`src/rtl/serial_pkg.sv`:
```
// Shared constants and types for the serial pattern transmitter.
// The LFSR constants are only consumed when SERIAL_PRBS_FILL_EN is defined.
package serial_pkg;

  localparam int DATA_W   = 8;
  localparam int BITCNT_W = 3;

  // Index of the last bit of a byte; reaching it ends the byte.
  localparam logic [BITCNT_W-1:0] BIT_LAST = 3'd7;

  typedef enum logic {
    IDLE  = 1'b0,
    SHIFT = 1'b1
  } state_t;

  // Fibonacci LFSR for idle fill, polynomial x^8+x^6+x^5+x^4+1.
  // The tap mask selects register bits 7,5,4,3 (exponent k maps to bit k-1).
  localparam logic [DATA_W-1:0] LFSR_SEED = 8'h01;
  localparam logic [DATA_W-1:0] LFSR_TAPS = 8'hB8;

endpackage

```
`src/rtl/serial_pattern_tx_byte_fifo.sv`:
```
// byte_fifo: small synchronous FIFO with a combinational head (rdata).
// Push is ignored when full and pop is ignored when empty, so a push into an
// empty FIFO becomes poppable only on the following edge.
module byte_fifo
  import serial_pkg::*;
#(
  parameter int DEPTH = 4,
  parameter int CNT_W = $clog2(DEPTH) + 1
) (
  input  logic              clk,
  input  logic              clrn,
  input  logic              push,
  input  logic              pop,
  input  logic [DATA_W-1:0] wdata,
  output logic [DATA_W-1:0] rdata,
  output logic [CNT_W-1:0]  count,
  output logic              full,
  output logic              empty
);

  localparam int PTR_W = $clog2(DEPTH);

  logic [DATA_W-1:0] mem_q [DEPTH];
  logic [DATA_W-1:0] mem_d [DEPTH];
  logic [PTR_W-1:0]  wr_ptr_q, wr_ptr_d;
  logic [PTR_W-1:0]  rd_ptr_q, rd_ptr_d;
  logic [CNT_W-1:0]  count_q, count_d;
  logic              do_push, do_pop;

  assign full  = (count_q == CNT_W'(DEPTH));
  assign empty = (count_q == '0);
  assign count = count_q;
  assign rdata = mem_q[rd_ptr_q];

  // Next-state for storage, pointers (wrap naturally, DEPTH is a power of 2) and occupancy.
  always_comb begin
    do_push  = push && !full;
    do_pop   = pop && !empty;
    mem_d    = mem_q;
    wr_ptr_d = wr_ptr_q;
    rd_ptr_d = rd_ptr_q;
    count_d  = count_q;
    if (do_push) begin
      mem_d[wr_ptr_q] = wdata;
      wr_ptr_d        = wr_ptr_q + PTR_W'(1);
    end
    if (do_pop) begin
      rd_ptr_d = rd_ptr_q + PTR_W'(1);
    end
    if (do_push && !do_pop) begin
      count_d = count_q + CNT_W'(1);
    end else if (do_pop && !do_push) begin
      count_d = count_q - CNT_W'(1);
    end
  end

  // FIFO registers; reset empties the FIFO and clears stale contents.
  always_ff @(posedge clk or negedge clrn) begin
    if (!clrn) begin
      for (int i = 0; i < DEPTH; i++) begin
        mem_q[i] <= '0;
      end
      wr_ptr_q <= '0;
      rd_ptr_q <= '0;
      count_q  <= '0;
    end else begin
      mem_q    <= mem_d;
      wr_ptr_q <= wr_ptr_d;
      rd_ptr_q <= rd_ptr_d;
      count_q  <= count_d;
    end
  end

endmodule

```
`src/rtl/serial_pattern_tx.sv`:
```
// serial_pattern_tx: buffers bytes in byte_fifo and shifts them out MSB-first
// on ds, one bit per enabled clock, with no gap between queued bytes.
// Optional macro SERIAL_PRBS_FILL_EN: drive ds from an LFSR while idle.
//
//   state | meaning
//   ------+---------------------------------------------------------------
//   IDLE  | shifter empty; ds is fill (0 or LFSR MSB), waiting for a byte
//   SHIFT | shifter holds a byte; ds = sh[7], bitcnt counts bits sent
module serial_pattern_tx
  import serial_pkg::*;
#(
  parameter int DEPTH = 4,
  parameter int CNT_W = 3
) (
  input  logic              clk,
  input  logic              clrn,
  input  logic [DATA_W-1:0] din,
  input  logic              din_valid,
  output logic              din_ready,
  input  logic              en,
  output logic              ds,
  output logic              ds_valid,
  output logic              busy,
  output logic [CNT_W-1:0]  fifo_cnt
);

  state_t                state_q, state_d;
  logic [DATA_W-1:0]     sh_q, sh_d;
  logic [BITCNT_W-1:0]   bitcnt_q, bitcnt_d;

  logic                  fifo_push;
  logic                  fifo_pop;
  logic [DATA_W-1:0]     fifo_rdata;
  logic                  fifo_full;
  logic                  fifo_empty;
  logic                  fill_bit;

  assign din_ready = !fifo_full;
  assign fifo_push = din_valid && din_ready;

  byte_fifo #(
    .DEPTH (DEPTH),
    .CNT_W (CNT_W)
  ) u_fifo (
    .clk   (clk),
    .clrn  (clrn),
    .push  (fifo_push),
    .pop   (fifo_pop),
    .wdata (din),
    .rdata (fifo_rdata),
    .count (fifo_cnt),
    .full  (fifo_full),
    .empty (fifo_empty)
  );

  // Shifter next-state: load from the FIFO head, shift, or chain into the next byte.
  always_comb begin
    state_d  = state_q;
    sh_d     = sh_q;
    bitcnt_d = bitcnt_q;
    fifo_pop = 1'b0;
    case (state_q)
      IDLE: begin
        if (en && !fifo_empty) begin
          fifo_pop = 1'b1;
          sh_d     = fifo_rdata;
          bitcnt_d = '0;
          state_d  = SHIFT;
        end
      end
      SHIFT: begin
        if (en) begin
          if (bitcnt_q != BIT_LAST) begin
            sh_d     = {sh_q[DATA_W-2:0], 1'b0};
            bitcnt_d = bitcnt_q + BITCNT_W'(1);
          end else if (!fifo_empty) begin
            // Reload on the last bit so consecutive bytes stream without a gap.
            fifo_pop = 1'b1;
            sh_d     = fifo_rdata;
            bitcnt_d = '0;
          end else begin
            sh_d     = '0;
            bitcnt_d = '0;
            state_d  = IDLE;
          end
        end
      end
      default: begin
        state_d = IDLE;
      end
    endcase
  end

  // Shifter state registers.
  always_ff @(posedge clk or negedge clrn) begin
    if (!clrn) begin
      state_q  <= IDLE;
      sh_q     <= '0;
      bitcnt_q <= '0;
    end else begin
      state_q  <= state_d;
      sh_q     <= sh_d;
      bitcnt_q <= bitcnt_d;
    end
  end

`ifdef SERIAL_PRBS_FILL_EN
  logic [DATA_W-1:0] lfsr_q, lfsr_d;

  // Idle fill LFSR: advances only on enabled IDLE cycles.
  always_comb begin
    lfsr_d = lfsr_q;
    if (state_q == IDLE && en) begin
      lfsr_d = {lfsr_q[DATA_W-2:0], ^(lfsr_q & LFSR_TAPS)};
    end
  end

  // LFSR register, reseeded on reset.
  always_ff @(posedge clk or negedge clrn) begin
    if (!clrn) begin
      lfsr_q <= LFSR_SEED;
    end else begin
      lfsr_q <= lfsr_d;
    end
  end

  assign fill_bit = lfsr_q[DATA_W-1];
`else
  assign fill_bit = 1'b0;
`endif

  // en=0 freezes the shifter, so ds keeps its value but is not marked valid.
  assign busy     = (state_q == SHIFT);
  assign ds       = busy ? sh_q[DATA_W-1] : fill_bit;
  assign ds_valid = busy && en;

endmodule

```
`config.mk`:
```
export PLATFORM = asap7
export DESIGN_NAME = serial_pattern_tx
export DESIGN_NICKNAME = d
export VERILOG_FILES = /design/src/rtl/serial_pkg.sv /design/src/rtl/serial_pattern_tx_byte_fifo.sv /design/src/rtl/serial_pattern_tx.sv
export SDC_FILE = /design/constraint.sdc
export NUM_CORES = 1
export LEC_CHECK = 0
export ABC_AREA = 1
export BUFFER_PORTS_ARGS = -buffer_cell BUFx3_ASAP7_75t_R
export CELL_PAD_IN_SITES_DETAIL_PLACEMENT = 0
export CELL_PAD_IN_SITES_GLOBAL_PLACEMENT = 1
export CORE_MARGIN = 1
export CORE_UTILIZATION = 49
export CORNER = BC
export CTS_CLUSTER_DIAMETER = 40
export CTS_CLUSTER_SIZE = 12
export DETAILED_ROUTE_END_ITERATION = 6
export PLACE_DENSITY_LB_ADDON = 0.1
export SYNTH_ARGS = -nofsm -noshare
export SYNTH_HDL_FRONTEND = slang
export SYNTH_SLANG_ARGS = --single-unit
export TNS_END_PERCENT = 5
```
`constraint.sdc`:
```
# times in ps, capacitances in fF
create_clock -name clk -period 206 [get_ports clk]
set_input_delay 10.3 -clock clk [delete_from_list [all_inputs] [get_ports clk]]
set_output_delay 10.3 -clock clk [all_outputs]
set_load 1 [all_outputs]
```
# Word level (Yosys, flattened, before mapping)
# Index checks and enable logic that the tools add are counted.
[totals] regBits=51 latchBits=0 mem_bits_rw=0 romBits=0 in_bits=12 out_inout_bits=7 memories=0
[op_classes] addsub=5 n_mul=0 div=0 magnitude_cmp=3 n_eq_ne=4 n_shift=0 n_mux=26 bitwise_logic=3 reduce_logical=15
[ops] operator="8-bit two-way mux" count=7
[ops] operator="32-bit bitwise mux" count=1
[ops] operator="8-bit binary-select mux with 2-bit select" count=1
[ops] operator="8-bit demux with 2-bit select" count=1
[ops] operator="8-bit case mux with 2 select lines" count=1
[ops] operator="3-bit two-way mux" count=5
[ops] operator="1-bit logical AND" count=8
[ops] operator="1-bit two-way mux" count=7
[ops] operator="3-bit by 1-bit adder with 3-bit output (second input constant)" count=2
[ops] operator="3-bit greater-or-equal comparator (second input constant)" count=2
[ops] operator="2-bit inverter with 3-bit output" count=2
[ops] operator="3-bit case mux with 2 select lines" count=1
[ops] operator="2-bit by 1-bit adder with 2-bit output (second input constant)" count=2
[ops] operator="1-bit zero test" count=4
[ops] operator="2-bit inequality test (second input constant)" count=2
[ops] operator="1-bit case mux with 2 select lines" count=2
[ops] operator="3-bit equality test (second input constant)" count=1
[ops] operator="3-bit zero test" count=1
[ops] operator="3-bit by 1-bit < comparator with 1-bit output (second input constant)" count=1
[ops] operator="3-bit inequality test (second input constant)" count=1
[ops] operator="3-bit by 1-bit subtractor with 3-bit output (second input constant)" count=1
[ops] operator="2-bit AND reduction" count=1
[ops] operator="2-bit nonzero test" count=1
[ops] operator="1-bit inverter" count=1

# Longest topological paths before layout
# Gate-level depths: netlist of run 1.
[logic_depth] depth_word=9 depth_mapped=8 mapped_depth_nobuf=7

# By module
# Synthesis of run 1 repeated with hierarchy kept, for this count alone.
[unflattened] cells_unflattened=274 hier_area_um2=40.620
[by_module_without_submodules] module="byte_fifo" instances=1 cells_each=192 area_each_um2=29.583 seq_area_each_um2=14.784
[by_module_without_submodules] module="serial_pattern_tx" instances=1 cells_each=82 area_each_um2=11.037 seq_area_each_um2=4.549

# Worst setup path before layout of run 1
# No wires, ideal clock.
[synth_path] path_kind="reg-to-reg" from="reg u_fifo.count_q[0], in the netlist u_fifo.count[0]" to="reg u_fifo.mem_q[5] (netlist bit)" arrival_time_ps=183.0 t_required_ps=191.4 setup_slack_ps=8.3 stages_incl_launch_ff=8 n_path_buf=1 path_cell_list="DFFASRHQNx1 > NAND2x2 > OAI21x1 > NOR2x2 > NAND2x2 > BUFx6f > NAND2x1 > OA21x2"
[synth_between] elab_chain_len=4
[synth_lines] element="start, declared" line="serial_pattern_tx_byte_fifo.sv:27" rtl="logic [CNT_W-1:0] count_q, count_d;"
[synth_lines] element="start signal, assigned" line="serial_pattern_tx_byte_fifo.sv:70" rtl="count_q <= count_d;"
[synth_lines] element="3-bit equality test *" line="serial_pattern_tx_byte_fifo.sv:30" rtl="assign full = (count_q == CNT_W'(DEPTH));"
[synth_lines] element="1-bit zero test *" line="serial_pattern_tx_byte_fifo.sv:37, serial_pattern_tx.sv:38"
[synth_lines] element="1-bit logical AND" line="serial_pattern_tx.sv:39" rtl="assign fifo_push = din_valid && din_ready;"
[synth_lines] element="1-bit logical AND *" line="serial_pattern_tx_byte_fifo.sv:37" rtl="do_push = push && !full;"
[synth_lines] element="end signal, assigned" line="serial_pattern_tx_byte_fifo.sv:67" rtl="mem_q <= mem_d;"
[synth_lines] element="end, declared" line="serial_pattern_tx_byte_fifo.sv:23" rtl="logic [DATA_W-1:0] mem_q [DEPTH];"
# Mark *: on every way between the ends. The rest lies on a longest branch, timed or not.
# A chain may end at the register's enable or synchronous reset.

# Final worst setup path of run 1
[layout_path] from="reg bitcnt_q[0]" to="reg u_fifo.count_q[0], in the netlist u_fifo.count[0]"
[layout_between] elab_chain_len=8 elab_cells_between_ends=10 cone_classes="1 x eq/ne; 4 x mux; 5 x reduce/logical"
[layout_lines] element="start, declared" line="serial_pattern_tx.sv:29" rtl="logic [BITCNT_W-1:0] bitcnt_q, bitcnt_d;"
[layout_lines] element="start signal, assigned" line="serial_pattern_tx.sv:103" rtl="bitcnt_q <= bitcnt_d;"
[layout_lines] element="3-bit inequality test *" line="serial_pattern_tx.sv:73" rtl="if (bitcnt_q != BIT_LAST) begin"
[layout_lines] element="1-bit two-way mux *" line="serial_pattern_tx.sv:73"
[layout_lines] element="1-bit two-way mux *" line="serial_pattern_tx.sv:72" rtl="if (en) begin"
[layout_lines] element="1-bit case mux with 2 select lines *" line="serial_pattern_tx.sv:62" rtl="case (state_q)"
[layout_lines] element="1-bit logical AND *" line="serial_pattern_tx_byte_fifo.sv:38" rtl="do_pop = pop && !empty;"
[layout_lines] element="1-bit zero test" line="serial_pattern_tx_byte_fifo.sv:50" rtl="if (do_push && !do_pop) begin"
[layout_lines] element="1-bit logical AND" line="serial_pattern_tx_byte_fifo.sv:50"
[layout_lines] element="3-bit two-way mux / 2-bit nonzero test (equally long branches)"
# Marked as above.

==> results.yml, run 1 <==
timing:
  fin_ws_ps: 8.83
  timing.final.crit_period_ps: 197
  final_max_slew_viol_count: 0
  finalCritPeriodShare_pct: 95.7
  slew-limit-headroom_pct: 48.9
  finalSetupViolations: 0
  finalSetupTns_ps: 0
  fmax_ghz: 5.07
  skew_ps: 4.20
  tightest_slew_ps: 164
  hold_viol_final: 0
  rsz0062_at_grt: "false"
global_routing:
  grt_pass1_vias: 2520
  grt_max_degree: 52
  overflow: 0
  grt_util_all_layers_pct: 7.43
  grt_pass1_wl_mm: 1.18
setup_path:
  crit_required_ps: 235
  endpoint_kind: "register"
  cpMaxStageDelayCell: "DFFASRHQNx1"
  reg2reg_to: "u_fifo.count[0]"
  crit_top_cell: "NOR2x1"
  cpPeakStageDelay_ps: 57
  crit_chain: "NOR2x1 > AOI21x1 > NOR2x1 > NAND2x1 > AND2x2 > XOR2x2"
  rrSetupSlack_ps: 9
  cp_data_arrival_time_ps: 226
  r2r_cells: 6
  start_kind: "register"
  critPathMaxFanout: 4
  critPathKind: "register to register"
  reg2reg_from: "bitcnt_q[0]"
die:
  initial_utilization_pct: 50.6
  row_count: 33
  die_area_um2: 124
  core_area_um2: 80.8
  fp.dieH_um: 11.1
  ios: 19
  die_w_um: 11.1
cells_and_area:
  num_antenna_cells: 0
  layout.cells.non_filler: 456
  layout.nets: 401
  n_fill_cell: 462
  multiInputGateArea_um2: 19.1
  area_growth_syn_to_layout_pct: 20.9
  drive_above_1_share_pct: 32.1
  seq_area_um2: 19.3
pwr:
  cellPowerDensity_nw_per_um2: 40000
  p_leak_uw: 0.0245
  max-vdd-ir-drop_v: 0.00792
cts:
  cts_root_buffer: "BUFx2"
  clk_pin_slew_worst_paths_ps: 35
  clockBufferDepth: 2
  clk_latency_ps: 43
  clock-sinks: 51
  cts_tree: "built"
  cts_made_buffers: 5
  cts_max_level: 2
place:
  dp_slack_ps: 9.04
  place_hpwl_um: 492
  port_buffers: 18
  dpl.cell_count: 424
  place_congestion: 0.522
yosys:
  synth_ff_type: "DFFASRHQNx1"
  syn_area_um2: 40.9
  synth_cell_types: 22
  synth_seq_cells: 51
  synth_top_area_share_pct: 47.3
  async_flop_share_pct: 100
  yosys_warnings: 1
  synthTopCellsByArea: "DFFASRHQNx1 47%, NAND2x1 12%, OA21x2 9.2%"
  synthCells: 287
  yosys.area.top_type: "DFFASRHQNx1"
  ys_seq_area_share_pct: 47.3
  synth.avg_cell_area_um2: 0.142
min_path:
  holdPathStages: 5
  hp-class: "input pin to register"
  min_delay_worst_endpoint: "u_fifo.mem_q[23]"
  hold_start: "din[7]"
detailed_routing:
  first_pass_iters: 2
  wl_um: 699
  drc_errors: 0
  drt-initial-drc-count: 47
  ant_nets: 0
  num_vias: 2719
  wl_per_cell_um: 1.53
  vias_per_cell: 5.96
outcome:
  status: "complete, no violations"
run:
  drv_cap: 0
synth_stat cells, types with 3 or more instances:
| library cell | n |
|---|---|
| AND3x1 | 8 |
| BUFx3 | 3 |
| AND2x2 | 4 |
| INVx2 | 3 |
| OR2x2 | 7 |
| NOR2x1 | 18 |
| AO21x1 | 15 |
| OA21x2 | 37 |
| AOI21x1 | 5 |
| INVx1 | 31 |
| DFFASRHQNx1 | 51 |
| BUFx2 | 7 |
| NAND2x1 | 57 |
| OAI21x1 | 20 |
| XOR2x2 | 5 |
| AOI22x1 | 7 |
through the flow:
step	area, µm²	hold slack (ps)	util (%)	total power, µW
CTS	49.3	1.25	61.0	1990
detailed placement	46.9	27.0	58.1	1800
global route	49.4	2.59	61.1	2050
global placement	46.9	27.0	58.1	1790
finish	49.4	4.23	61.1	1980
floorplan	43.1	-6.60	-	1640
worst max-delay path by stage:
stage | from | endpoint | slack, ps | cells past startpoint
after global placement | u_fifo.count[0] | sh_q[5] | 13 | 6
after floorplan | u_fifo.count[0] | u_fifo.mem_q[5] | 8 | 7
after CTS | u_fifo.count[0] | sh_q[3] | 3 | 6
after detailed placement | u_fifo.count[0] | sh_q[3] | 9 | 6
after global routing | bitcnt_q[0] | u_fifo.count[0] | 1 | 6
final | bitcnt_q[0] | u_fifo.count[0] | 9 | 6
layout by cell type (no fill, tap or decap), types with 7 or more instances in the layout:
| master | count |
|---|---|
| NOR2x1 | 18 |
| OAI21x1 | 20 |
| BUFx2 | 30 |
| AO21x1 | 14 |
| AOI22x1 | 7 |
| BUFx3 | 31 |
| DFFASRHQNx1 | 51 |
| NAND2x1 | 57 |
| TIEHIx1 | 51 |
| OR2x2 | 7 |
| INVx1 | 31 |
| AND3x1 | 8 |
| OA21x2 | 37 |
critical path: cells and delay by family (launching register included):
kind / cells / cell delay [ps]
xor+xnor: 1 / 24
compound gates: 1 / 24
simple gates: 4 / 77
flops: 1 / 57
sequential cells by signal, summed over array words and instances, names as in the netlist:
register	cells
u_fifo.mem_q	32
sh_q	8
bitcnt_q	3
u_fifo.count	3
u_fifo.rd_ptr_q	2
u_fifo.wr_ptr_q	2
busy	1
where the power goes:
group / internal (µW) / switching [µW] / total [µW]
Clock: 65.8 / 122 / 188
Sequential: 612 / 108 / 721
Combinational: 509 / 560 / 1070
per-layer routing:
metal  routed length (µm)  track usage [%]  vias to the layer above
M1                      -                -                     1071
M2                    302             18.1                     1535
M3                    339             14.6                       96
M4                     39             1.63                       17
M5                     18             1.97                        0
M6                      0                0                        0
M7                      0                0                        -
cell type report:
class,instances,share of cell area [%]
Tap cell,66,3.89
Clock inverter,1,0.206
Tie cell,51,4.51
Inverter,34,3.10
Multi-Input combinational cell,190,38.6
Timing Repair Buffer,56,9.32
Clock buffer,7,1.24
Sequential cell,51,39.1
cells by family after synthesis:
kind of cell           Yosys count  synth area share, %
flip-flops                      51                 47.3
other                            1                0.107
buffers and inverters           45                 5.99
AND/OR/NAND/NOR                100                 22.3
XOR/XNOR                         5                 1.96
AO/OA/AOI/OAI                   85                 22.4
timing repair:
| action | 4_1_cts | 5_1_grt |
|---|---|---|
| setup endpoints to repair | 0 | 7 |
| endpoints found under the hold margin | 85 | 1 |
| hold buffers | 23 | 1 |
| gates resized for setup | 0 | 1 |
| setup buffers | 0 | 0 |
No activity file was read; power rests on OpenSTA's default activity.
==> inputs of run 2 (changes only) <==
- CORE_UTILIZATION: 49 -> 45
- MAX_ROUTING_LAYER: not set -> M5
==> run 2 against run 1 <==
Against the previous run: first-iteration DRC count shrank 28%; global-route usage grew 1.6 points; sequential share of layout area shrank 0.17 points; critical endpoint is now u_fifo.mem_q[14]; highest routed layer unchanged; core utilization shrank 5.9 points; largest power group unchanged; die area grew 7.3%; routed wire length grew 1.0%; non-clock buffer count is the same; sequential power grew 0.6%; clock skew shrank 0.42 ps; setup slack lost 0.83 ps.
==> results.yml, run 2 (synthesis gave the netlist of run 1 again) <==
cts:
  clk_pin_slew_worst_paths_ps: 34
  post-cts-setup-buffer-count: 0
  clk_latency_ps: 42
  clockBufferDepth: 2
  clock-sinks: 51
  cts_made_buffers: 5
  cts_tree: "built"
  cts_root_buffer: "BUFx2"
  cts_max_level: 2
setup_path:
  critPathKind: "register to register"
  r2r_cells: 7
  cp_data_arrival_time_ps: 228
  crit_required_ps: 236
  start_kind: "register"
  cpMaxStageDelayCell: "DFFASRHQNx1"
  critPathMaxFanout: 16
  reg2reg_to: "u_fifo.mem_q[14]"
  reg2reg_from: "u_fifo.count[0]"
  rrSetupSlack_ps: 8
  endpoint_kind: "register"
  crit_chain: "AND2x2 > AOI21x1 > AND2x2 > NAND2x1 > BUFx6f > NAND2x1 > OA21x2"
  cpPeakStageDelay_ps: 60
place:
  place_congestion: 0.570
  placed_area_um2: 46.9
  place_hpwl_um: 482
  port_buffers: 18
pwr:
  swShare_pct: 39.7
  max-vdd-ir-drop_v: 0.00820
  p_switching_uw: 785
  cellPowerDensity_nw_per_um2: 39900
  pwr-share-seq_pct: 36.7
  pwr-share-clk_pct: 10.2
  comb_power_share_pct: 53.2
  p_int_uw: 1190
  p_leak_uw: 0.0246
cells_and_area:
  final_cell_mix: "57 x NAND2x1, 51 x DFFASRHQNx1, 51 x TIEHIx1"
  layout.nets: 401
  area_growth_syn_to_layout_pct: 21.4
  largest_register: "u_fifo.mem_q"
  drive_above_1_share_pct: 32.1
  final_area_um2: 49.6
  final_core_utilization_pct: 55.3
  reg_top3: "u_fifo.mem_q (32), sh_q (8)"
  layout_commonest_cell: "NAND2x1"
  num_antenna_cells: 0
  largest_reg_flops: 32
die:
  initial_utilization_pct: 45.5
  fp.dieH_um: 11.5
  ios: 19
  die_area_um2: 133
  core_area_um2: 89.8
  die_w_um: 11.5
  row_count: 35
global_routing:
  grt_max_degree: 50
  grt_pass1_wl_mm: 1.21
  overflow: 0
  grt_util_all_layers_pct: 8.99
  grt_pass1_vias: 2616
timing:
  tightest_slew_ps: 160
  slew-limit-headroom_pct: 50.1
  skew_ps: 3.78
  fmax_ghz: 5.05
  timing.final.crit_period_ps: 198
  hold_viol_final: 0
  rsz0062_at_grt: "false"
  finalCritPeriodShare_pct: 96.1
  final_max_slew_viol_count: 0
  finalSetupViolations: 0
  finalSetupTns_ps: 0
detailed_routing:
  drt-initial-drc-count: 34
  first_pass_iters: 2
  drt-m2-wl_um: 320
  wl_m4_um: 34
  num_vias: 2737
  vias_per_cell: 5.95
  wl_um: 706
  ant_nets: 0
  drc_errors: 0
  dr_wl_m3_um: 336
  wl_per_cell_um: 1.53
  top_layer: "M5"
run:
  drv_cap: 0
min_path:
  hp-class: "input pin to asynchronous set/reset pin"
outcome:
  status: "complete, no violations"
run 2: per-stage QoR:
step | hold WS (ps) | std cells | setup WS, ps | power, µW
floorplan | -6.60 | 337 | 8.32 | 1640
global placement | 27.2 | 425 | 10.4 | 1780
detailed placement | 27.3 | 425 | 8.47 | 1780
CTS | 1.42 | 460 | 1.33 | 1990
global route | 0.523 | 460 | 1.58 | 2060
finish | 1.78 | 460 | 7.99 | 1980
run 2: area by class of cell:
type	instances	area (µm²)
Multi-Input combinational cell	190	19.1
Tap cell	70	2.04
Inverter	34	1.53
Clock buffer	7	0.714
Timing Repair Buffer	56	4.62
Tie cell	51	2.23
Sequential cell	51	19.3
Fill cell	526	40.2
Clock inverter	1	0.0875
run 2: metal layers:
metal / vias up / track usage, %
M1: 1071 / -
M2: 1572 / 16.9
M3: 78 / 13.8
M4: 16 / 1.46
M5: 0 / 1.49
M6: 0 / -
M7: - / -
run 2: power groups by stage:
stage / combinational (µW) / clock, µW / sequential (µW)
after floorplan: 914 / 0 / 723
after global placement: 1040 / 0 / 737
after detailed placement: 1040 / 0 / 738
after CTS: 1060 / 206 / 726
after global routing: 1110 / 215 / 738
final: 1050 / 202 / 725
run 2: critical path, delay by kind of cell (launching register included):
family,cells,cell delay [ps]
compound gates,2,31
buf+inv,1,17
flops,1,59
simple gates,4,68
run 2: what timing repair did:
item	4_1_cts	5_1_grt
gates resized for setup	0	1
setup endpoints to repair	0	8
endpoints found under the hold margin	84	0
hold buffers	27	0
run 2: how the worst max path moves through the flow:
stage / start / end / cells past startpoint
2_1_floorplan: u_fifo.count[0] / u_fifo.mem_q[5] / 7
3_3_place_gp: u_fifo.count[2] / sh_q[6] / 6
3_5_place_dp: u_fifo.count[2] / sh_q[6] / 6
4_1_cts: u_fifo.count[2] / sh_q[6] / 6
5_1_grt: u_fifo.count[0] / u_fifo.mem_q[6] / 6
6_report: u_fifo.count[0] / u_fifo.mem_q[14] / 7
